--- src/rtl/seq_mult_unsigned.sv ---
// Iterative shift-and-add unsigned multiplier (WIDTH x WIDTH -> 2*WIDTH), valid/ready on both sides.
// Optional early termination on exhausted multiplier bits: define MULT_EARLY_TERM_EN.
module seq_mult_unsigned #(
  parameter int unsigned WIDTH = 32,
  parameter int unsigned CNT_W = $clog2(WIDTH)
) (
  input  logic                 clk,
  input  logic                 rst_n,
  input  logic                 in_valid,
  output logic                 in_ready,
  input  logic [WIDTH-1:0]     a,
  input  logic [WIDTH-1:0]     b,
  output logic                 out_valid,
  input  logic                 out_ready,
  output logic [2*WIDTH-1:0]   p,
  output logic                 busy
);

  typedef enum logic [1:0] {
    IDLE = 2'd0,
    BUSY = 2'd1,
    DONE = 2'd2
  } state_t;

  state_t               state;
  state_t               state_nx;
  logic [2*WIDTH-1:0]   acc;
  logic [2*WIDTH-1:0]   a_sh;
  logic [2*WIDTH-1:0]   acc_sum;
  logic [WIDTH-1:0]     b_sh;
  logic [CNT_W-1:0]     count;
  logic                 last_iter;

  assign acc_sum = acc + (b_sh[0] ? a_sh : '0);

`ifdef MULT_EARLY_TERM_EN
  // No set bits remain above the current one, so later adds would all be zero.
  assign last_iter = (b_sh[WIDTH-1:1] == '0);
`else
  assign last_iter = (count == CNT_W'(WIDTH - 1));
`endif

  always_ff @(posedge clk) begin
    if (!rst_n) begin
      state <= IDLE;
    end else begin
      state <= state_nx;
    end
  end

  always_comb begin
    state_nx = state;
    case (state)
      IDLE:    if (in_valid)  state_nx = BUSY;
      BUSY:    if (last_iter) state_nx = DONE;
      DONE:    if (out_ready) state_nx = IDLE;
      default:                state_nx = IDLE;
    endcase
  end

  assign in_ready  = (state == IDLE);
  assign busy      = (state == BUSY);
  assign out_valid = (state == DONE);

  always_ff @(posedge clk) begin
    if (!rst_n) begin
      acc   <= '0;
      a_sh  <= '0;
      b_sh  <= '0;
      count <= '0;
      p     <= '0;
    end else begin
      case (state)
        IDLE: begin
          if (in_valid) begin
            a_sh  <= {{WIDTH{1'b0}}, a};
            b_sh  <= b;
            acc   <= '0;
            count <= '0;
          end
        end
        BUSY: begin
          acc   <= acc_sum;
          a_sh  <= a_sh << 1;
          b_sh  <= b_sh >> 1;
          count <= count + CNT_W'(1);
          if (last_iter) p <= acc_sum;
        end
        default: ;
      endcase
    end
  end

endmodule

--- config.mk ---
export PLATFORM = asap7
export DESIGN_NAME = seq_mult_unsigned
export DESIGN_NICKNAME = d
export VERILOG_FILES = /design/src/rtl/seq_mult_unsigned.sv
export SDC_FILE = /design/constraint.sdc
export NUM_CORES = 1
export LEC_CHECK = 0
export BUFFER_PORTS_ARGS = -buffer_cell BUFx2_ASAP7_75t_R
export CELL_PAD_IN_SITES_DETAIL_PLACEMENT = 2
export CELL_PAD_IN_SITES_GLOBAL_PLACEMENT = 2
export CORE_MARGIN = 1.2
export CORE_UTILIZATION = 44
export CORNER = WC
export DETAILED_ROUTE_END_ITERATION = 10
export GPL_TIMING_DRIVEN = 0
export PLACE_DENSITY = 0.95
export SLEW_MARGIN = 20
export SYNTH_ARGS = -nofsm -noshare
export SYNTH_HDL_FRONTEND = slang
export SYNTH_SLANG_ARGS = --single-unit
--- constraint.sdc ---
# times in ps, capacitances in fF
create_clock -name clk -period 1325 [get_ports clk]
set_clock_uncertainty 10 [all_clocks]
set_input_delay 132.5 -clock clk [delete_from_list [all_inputs] [get_ports clk]]
set_output_delay 132.5 -clock clk [all_outputs]
set_load 1 [all_outputs]
==> metrics.txt, run 1 <==
status finished clean; # DRC 0; Max Clk Rate approximately 880 MHz; chip height between 20 and 30 um; grt M4 use 0.02895; CTS tree done; hold depth 2; DR vias/cell 8.793; number of library cell types mapped by synthesis 46; worst-path fanout max 10; asr flop ratio synth 0; synthesized area ~270 um^2; Diodes inserted 0; post-route ant nets 0; global-route wire length before repair 12450 um; clock root buffer BUFx8; WP data arrival between 1000 and 1500 ps; RSZ-0062 raised after global routing false; Worst Tran Pin Value about 140 ps; die area between 700 and 800 um^2; register area share after synthesis 0.2516; TNS Setup 0 ps; via count of the first global-routing pass 20630; PortBufs 134; total setup buffers inserted after CTS 0; final hold viol count 0; Sequential Area approximately 67 um^2; Post-CTS Resized 0; row count 90; Final Setup Violations 0; clk sinks 231; Reg clk slew, reported paths 23 ps; power per cell area about 1300 mW/mm^2; # nets final 2388; RePlAce Congestion 0.6360; H-tree Lvls 1; multi-input logic area around 170 um^2; FF+latch count, synth 231; GR M2 Demand/Resource 0.2974; Slew headroom 0.5651; Placement Setup Slack ~220 ps; main flop type after synthesis DFFHQNx1; Placeable Area approximately 600 um^2; Post-DP Area 282.7 um^2; Syn Inst Count 2167; Slew Viols, Final 0; IO Pins about 140; GRT Overall Usage 0.1360; synth warn 1; cells on worst reg2reg path 19; drt total wl between 8000 and 9000 um; startpoint types flip-flop; M3 usage 0.3026; Leakage Power approximately 4000 nW; fin crit period roughly 1100 ps; Crit. End Element flip-flop; syn avg cell area approximately 0.12 um^2; CTS buffer count 16; GRT overflow 0; Peak supply drop around 0.001 V; Final period util 0.8590; layer with the highest usage M3; DR pass1 iterations 6; max_cap viols 0; Clk Latency, worst-skew pair about 130 ps; fill cell count 3871; Starting Density 0.4474; Hold WS 42.42 ps; share of cells above drive strength 1 0.4364; fin area about 290 um^2; drt initial violations 458; critical path type reg -> reg; Die Wd 27.07 um; Post-Syn Nets approximately 2200; Clock Tree Buf Depth 3; largest net degree at the start of global routing 23; routed len/inst around 3.4 um; most frequent cells in the layout 332 x BUFx2, 231 x DFFHQNx1, 174 x AND2x2; setup ws final about 190 ps; post-layout util 0.4852; via count 22050; commonest non-fill, non-tap cell in the layout BUFx2; hold_buf cts 0; synthesis-to-layout area growth 8.453%; worst path required time roughly 1400 ps; DP HPWL about 6600 um; worst hold path type in -> reg
## flip-flops by register name, indices dropped and copies added, names as in the netlist
| name | flops |
|---|---|
| a_sh | 64 |
| p | 64 |
| acc | 64 |
| count | 5 |
| state | 2 |
| b_sh | 32 |
## critical path, stage by stage, from the launching register on
cell      delay [ps]
DFFHQNx1          83
BUFx6f            44
BUFx12f           35
BUFx12f           38
BUFx12f           35
BUFx2             67
BUFx3             65
BUFx2             68
OR2x2             51
FAx1              45
INVx1             40
AO21x1            42
OA33x2            64
AOI22x1           44
OA211x2           61
AO221x1           71
AND4x2            85
NOR2x2            42
OA211x2           63
OR3x1             46
## metrics by stage
stage | instances | power [mW]
global placement | 2481 | 0.2413
detailed placement | 2481 | 0.2430
floorplan | 2167 | 0.2276
finish | 2508 | 0.3904
global route | 2508 | 0.3983
CTS | 2508 | 0.3904
## cell usage after synthesis, drive strengths merged (49+ instances only)
| master | number | share of area |
|---|---|---|
| XNOR2 | 117 | 0.071 |
| OA211 | 117 | 0.051 |
| INV | 167 | 0.027 |
| AO21 | 128 | 0.042 |
| OAI22 | 76 | 0.041 |
| NAND2 | 157 | 0.051 |
| XOR2 | 53 | 0.032 |
| BUF | 220 | 0.068 |
| AOI211 | 69 | 0.045 |
| DFFHQN | 231 | 0.25 |
| OR2 | 70 | 0.023 |
| AO32 | 75 | 0.033 |
| AND2 | 174 | 0.057 |
| NOR2 | 118 | 0.039 |
| OR3 | 68 | 0.022 |
| OAI21 | 49 | 0.021 |
| OA21 | 55 | 0.021 |
## area by class of cell
cell class                 count  share of cell area
buffer                       220             0.06227
clock buffer                  23             0.02330
clock inverter                 4            0.002913
inverter                     167             0.02521
multi-input combinational   1549              0.6026
sequential                   231              0.2320
tap                          180             0.01808
timing repair buffer         134             0.03365
## path summary, 6_finish.rpt
kind / start / to / slack, ps
worst max-delay path: b_sh[0] / p[58] / 187
worst min-delay path: in_valid / count[4] / 42
worst max register to register: b_sh[0] / p[58] / 187
worst min register to register: p[23] / p[23] / 67
## power by group
part | internal [mW] | total (mW) | switching (mW)
clock | 0.0866 | 0.152 | 0.0648
sequential | 0.168 | 0.173 | 0.00394
combinational | 0.0258 | 0.0658 | 0.0367
## metal layers
| layer | up-vias | wire, um |
|---|---|---|
| M1 | 7812 | - |
| M2 | 12680 | 3022 |
| M3 | 1374 | 4449 |
| M4 | 188 | 849 |
| M5 | 0 | 262 |
| M6 | 0 | 0 |
| M7 | - | 0 |
## kinds of logic after synthesis
group,count (synthesis),share of synthesized area
AO/OA/AOI/OAI,659,0.3049
buffers and inverters,387,0.09488
flip-flops,231,0.2516
AND/OR/NAND/NOR,687,0.2296
XOR/XNOR,170,0.1026
adder cells (fa/ha/maj),33,0.01645
No activity file was read; power rests on OpenSTA's default activity.
==> inputs of run 2 (changes only) <==
- REMOVE_ABC_BUFFERS: not set -> 1
==> metrics.txt, run 2 (same netlist as run 1, synthesis figures left out) <==
status finished clean; Hold Crit Start out_ready; chip height 27.07 um (unchanged); critical path type reg -> reg; total setup buffers inserted after CTS 0 (unchanged); drt initial violations 480 (+4.8%); commonest non-fill, non-tap cell in the layout DFFHQNx1; DP HPWL 5875 um (-10%); synthesis-to-layout area growth 6.786%; Post-CTS Resized 0 (unchanged); # nets final 2258 (-5.4%); worst hold path type in -> reg; TNS Setup 0 ps (unchanged); most frequent cells in the layout 229 x DFFHQNx1, 174 x AND2x2, 163 x INVx1; H-tree Lvls 1 (unchanged); global-route wire length before repair 11890 um (-4.5%); Placeable Area 598.4 um^2 (unchanged); Hold EP state[1]; row count 90 (unchanged); Post-DP Area 279.1 um^2 (-1.3%); largest net degree at the start of global routing 56 (+140%); fill cell count 3696 (-4.5%); PortBufs 134 (unchanged); Final period util 0.6872 (-0.1718); Peak supply drop 0.0006817 V (-33%); DR vias/cell 8.761 (-0.37%); hold_buf cts 0 (unchanged); Slew Viols, Final 0 (unchanged); DR pass1 iterations 5 (-1); via count 20830 (-5.5%); drt total wl 8005 um (-6.7%); FF-to-FF End p[54]; Leakage Power 3976 nW (-1.4%); WP data arrival 1011 ps (-231 ps); CTS buffer count 16 (unchanged); Die Wd 27.07 um (unchanged); fin crit period 910.6 ps (-227.7 ps); CTS tree done; Starting Density 0.4474 (unchanged); cells on worst reg2reg path 14 (-5); max_cap viols 0 (unchanged); RePlAce Congestion 0.5908 (-7.1%); worst-path fanout max 20 (+10); Clock Tree Buf Depth 3 (unchanged); share of cells above drive strength 1 0.4054 (-0.03106); die area 732.6 um^2 (unchanged); Crit. End Element flip-flop; R2R setup slack 414 ps (+228 ps); startpoint types flip-flop; fin area 285.9 um^2 (-1.5%); Placement Setup Slack 436.6 ps (+218.1 ps); Clk Latency, worst-skew pair 127 ps (about the same); R2R Path Start b_sh[0]; hold depth 3 (+1); Largest regs a_sh (64), acc (64), p (64); setup ws final 414.4 ps (+227.7 ps); routed len/inst 3.366 um (-1.6%); RSZ-0062 raised after global routing false; IO Pins 135 (unchanged); Final Setup Violations 0 (unchanged); post-route ant nets 0 (unchanged); power per cell area 1344 mW/mm^2 (about the same); via count of the first global-routing pass 19960 (-3.3%); Reg clk slew, reported paths 25 ps (+2 ps); # DRC 0 (unchanged); worst path required time 1425 ps (-3 ps); clk sinks 231 (unchanged); GRT overflow 0 (unchanged); Power, Total 0.3842 mW (-1.6%); Diodes inserted 0 (unchanged); post-layout util 0.4778 (-0.007457); Slew headroom 0.4898 (-0.07531); clock root buffer BUFx8; final hold viol count 0 (unchanged); GRT Overall Usage 0.1273 (-0.008769); Max Clk Rate 1098 MHz (+25%); Worst Tran Pin Value 163.3 ps (+24.10 ps)
[run 2: cell types whose count changed in the layout (fill, tap and decap cells not counted), sizes merged]
cell and change:
BUF -128, CKINVDC -2
[run 2: where the power goes]
group,switching [mW],leakage (nW),internal (mW)
logic,0.0307,3230,0.0275
clock network,0.0640,143,0.0818
registers,0.00759,602,0.169
total,0.102,3980,0.278
[run 2: final cells by class]
cell class                      count  area (um^2)  share of cell area
Timing Repair Buffer              224        24.10             0.08431
Sequential cell                   231        67.40              0.2358
Multi-Input combinational cell   1549        174.9              0.6120
Tap cell                          180        5.249             0.01836
Clock inverter                      2       0.1750           0.0006120
Inverter                          167        7.407             0.02591
Clock buffer                       25        6.590             0.02305
[run 2: metrics by stage]
stage,hold slack (ps),instances
after global routing,37.96,2378
after detailed placement,68.08,2351
after global placement,67.35,2261
after floorplan,64.68,1947
final,39.81,2378
after CTS,36.97,2378
[run 2: how the worst max path moves through the flow]
stage	startpoint	end	slack, ps	cells past startpoint
global placement	state[1]	p[62]	-1502	6
detailed placement	b_sh[0]	p[54]	437	14
CTS	b_sh[0]	p[54]	425	14
global route	b_sh[0]	p[54]	399	14
finish	b_sh[0]	p[54]	414	14
floorplan	state[1]	p[62]	-847	6
[run 2: critical path, cell delays in order (launching register included)]
cell and delay (ps):
DFFHQNx3 118, BUFx12f 45, BUFx12f 39, OR3x1 69, FAx1 60, INVx1 37, AO21x1 38, OA33x2 63
AOI22x1 47, OA211x2 62, AO221x1 68, AND4x2 80, NOR2x2 40, OA211x2 60, AO221x1 50
[run 2: layer usage]
metal	track usage	wire, um
M2	0.2643	2799
M4	0.02403	621
M5	0.02073	209
M7	0	0
M6	0	2
M3	0.2992	4371
==> inputs of run 3 (changes only) <==
- ABC_AREA: not set -> 1
- CORE_UTILIZATION: 44 -> 40
- PLACE_DENSITY: 0.95 -> 0.9
- clock period: 1325 -> 950 ps (I/O delays scaled with it)
==> metrics.txt, run 3 <==
post-route ant nets 0 (unchanged); Placement Setup Slack 116.4 ps (-320.2 ps); synthesis-to-layout area growth 7.838%; Flop pwr share 0.469 (+0.009); power per cell area 1697 mW/mm^2 (+26%); startpoint types flip-flop; die area 847.8 um^2 (+16%); worst-path fanout max 22 (+10%); Hold WS 16.16 ps (-23.65 ps); fill cell count 4571 (+24%); clk sinks 231 (unchanged); drt initial violations 275 (-43%); Die Wd 29.12 um (+7.6%); Worst Tran Pin Value 149.1 ps (-14.21 ps); PortBufs 134 (unchanged); IO Pins 135 (unchanged); Post-synth top cells 424 x INVx1, 269 x NOR2x1, 257 x OAI21x1, 247 x AOI21x1; Int Pwr 0.3772 mW (+36%); GRT Overall Usage 0.1132 (-0.01406); DR pass1 iterations 4 (-1); routed len/inst 2.907 um (-14%); setup ws final 83.52 ps (-330.9 ps); top-area cell type share of the netlist area 0.2359 (-0.01571); Final period util 0.9121 (+0.2249); max_cap viols 0 (unchanged); via count 21540 (+3.4%); Slew headroom 0.5342 (+0.04440); main flop type after synthesis DFFHQNx1; share of cells above drive strength 1 0.2434 (-0.1619); Final Setup Violations 0 (unchanged); syn avg cell area 0.1131 um^2 (-8.5%); worst path required time 1037 ps (-388 ps); DP HPWL 6863 um (+17%); drt total wl 8239 um (+2.9%); Slew Viols, Final 0 (unchanged); Clk network pwr share 0.368 (-0.012); # DRC 0 (unchanged); Synth area leaders DFFHQNx1 24%, OAI21x1 10%, AOI21x1 10%; largest net degree at the start of global routing 58 (+3.6%); multi-input logic area 185.0 um^2 (+5.7%); asr flop ratio synth 0 (unchanged); Sw Share 0.2702 (+0.004022); Clk Latency, worst-skew pair 127 ps (about the same); number of library cell types mapped by synthesis 34 (-26%); cell mode on critical path NOR2x1; DR vias/cell 7.600 (-13%); Sequential Area 67.42 um^2 (about the same); RSZ-0062 raised after global routing false; clock root buffer BUFx8; Crit. End Element flip-flop; row count 98 (+8.9%); RePlAce Congestion 0.6076 (+2.8%); CTS buffer count 16 (unchanged); Syn Inst Count 2525 (+17%); Reg clk slew, reported paths 25 ps (about the same); Starting Density 0.4053 (-0.04204); top-count cell post-synth INVx1; H-tree Lvls 1 (unchanged); Yosys top cell by area DFFHQNx1; Net Sw Power 0.1412 mW (+38%); commonest non-fill, non-tap cell in the layout INVx1; via count of the first global-routing pass 21080 (+5.6%); Leakage Power 4081 nW (+2.7%); Slowest Stage Delay on Critical Path 141 ps (+23 ps); GRT overflow 0 (unchanged); Peak supply drop 0.001026 V (+50%); FF+latch count, synth 231 (unchanged); hold_buf cts 0 (unchanged); most frequent cells in the layout 417 x INVx1, 269 x NOR2x1, 257 x OAI21x1; total setup buffers inserted after CTS 0 (unchanged); Post-CTS Resized 0 (unchanged); Placeable Area 704.4 um^2 (+18%); register area share after synthesis 0.2359 (-0.01571); synth warn 1 (unchanged); chip height 29.12 um (+7.6%); CP max stage cell DFFHQNx3; Power, Total 0.5225 mW (+36%); CTS tree done; final hold viol count 0 (unchanged); critical path type reg -> reg; worst hold path type in -> reg; Largest regs a_sh (64), acc (64), p (64); global-route wire length before repair 12280 um (+3.3%); # nets final 2648 (+17%); fin crit period 866.5 ps (-44.10 ps); crit-path cells BUFx12f > BUFx12f > BUFx12f > INVx3 > BUFx16f > BUFx12f > AOI21x1 > NOR2x1 > NAND2x1 > NOR2x1 > AND2x2 > INVx2 > NOR2x1 > AND2x2 > INVx1 > OAI21x1 > NOR2x1 > NOR2x1 > AOI21x1; Clock Tree Buf Depth 3 (unchanged); status finished clean; synthesized area 285.5 um^2 (+6.7%); Max Clk Rate 1154 MHz (+5.1%); WP data arrival 953 ps (-57 ps); Logic pwr share 0.163 (+0.003); Diodes inserted 0 (unchanged)
==> run 3: changes by cell type after synthesis, moves of 74 or more <==
cell,previous run,this run
AND2x2,174,100
OAI21x1,49,257
NOR2x1,116,269
NAND2x1,157,231
AOI21x1,31,247
INVx1,166,424
XNOR2x2,104,6
==> run 3: final timing paths <==
check           end  slack (ps)  depth (start not counted)  startpoint
max           p[55]          84                         19     b_sh[0]
min          acc[1]          16                          2       rst_n
max reg2reg   p[55]          84                         19     b_sh[0]
min reg2reg   p[49]          67                          1       p[49]
==> run 3: layout make-up <==
cell class                 instances  share of cell area
sequential                       231              0.2189
inverter                         444             0.06468
tap                              246             0.02330
clock buffer                      23             0.01946
clock inverter                     4            0.001184
timing repair buffer             194             0.07174
multi-input combinational       1692              0.6007
==> run 3: cells by family after synthesis <==
logic type               share of synthesized area
AO/OA/AOI/OAI                               0.3219
AND/OR/NAND/NOR                             0.2711
buffers and inverters                       0.1164
flip-flops                                  0.2359
XOR/XNOR                                   0.05397
adder cells (fa/ha/maj)                  0.0007149
==> run 3: per-layer routing <==
layer | track usage | wire length, um
M7 | 0 | 0
M3 | 0.2615 | 4460
M6 | 0 | 0
M4 | 0.02544 | 580
M5 | 0.01363 | 143
M2 | 0.2407 | 3054
==> run 3: power by group through the flow <==
stage / Sequential (mW) / Combinational [mW] / Clock [mW]
finish: 0.245 / 0.0852 / 0.193
global route: 0.245 / 0.0885 / 0.201
CTS: 0.245 / 0.0854 / 0.195
detailed placement: 0.252 / 0.0847 / 0
global placement: 0.257 / 0.0765 / 0
floorplan: 0.255 / 0.0587 / 0
==> run 3: worst max-delay path: cells and delay by family, from the launching register on <==
kind | cells | cell delay, ps
flip-flops | 1 | 141
AO/OA/AOI/OAI | 3 | 73
AND/OR/NAND/NOR | 8 | 313
buffers and inverters | 8 | 254
==> run 3: per-stage QoR <==
step                      cell area (um^2)  setup TNS, ps  utilization  cells
after floorplan                      272.0        -199324            -   2367
after global placement               289.0        -332233       0.4102   2747
after detailed placement             301.6              0       0.4281   2807
after CTS                            307.9              0       0.4371   2834
after global routing                 307.9              0       0.4371   2834
final                                307.9              0       0.4371   2834
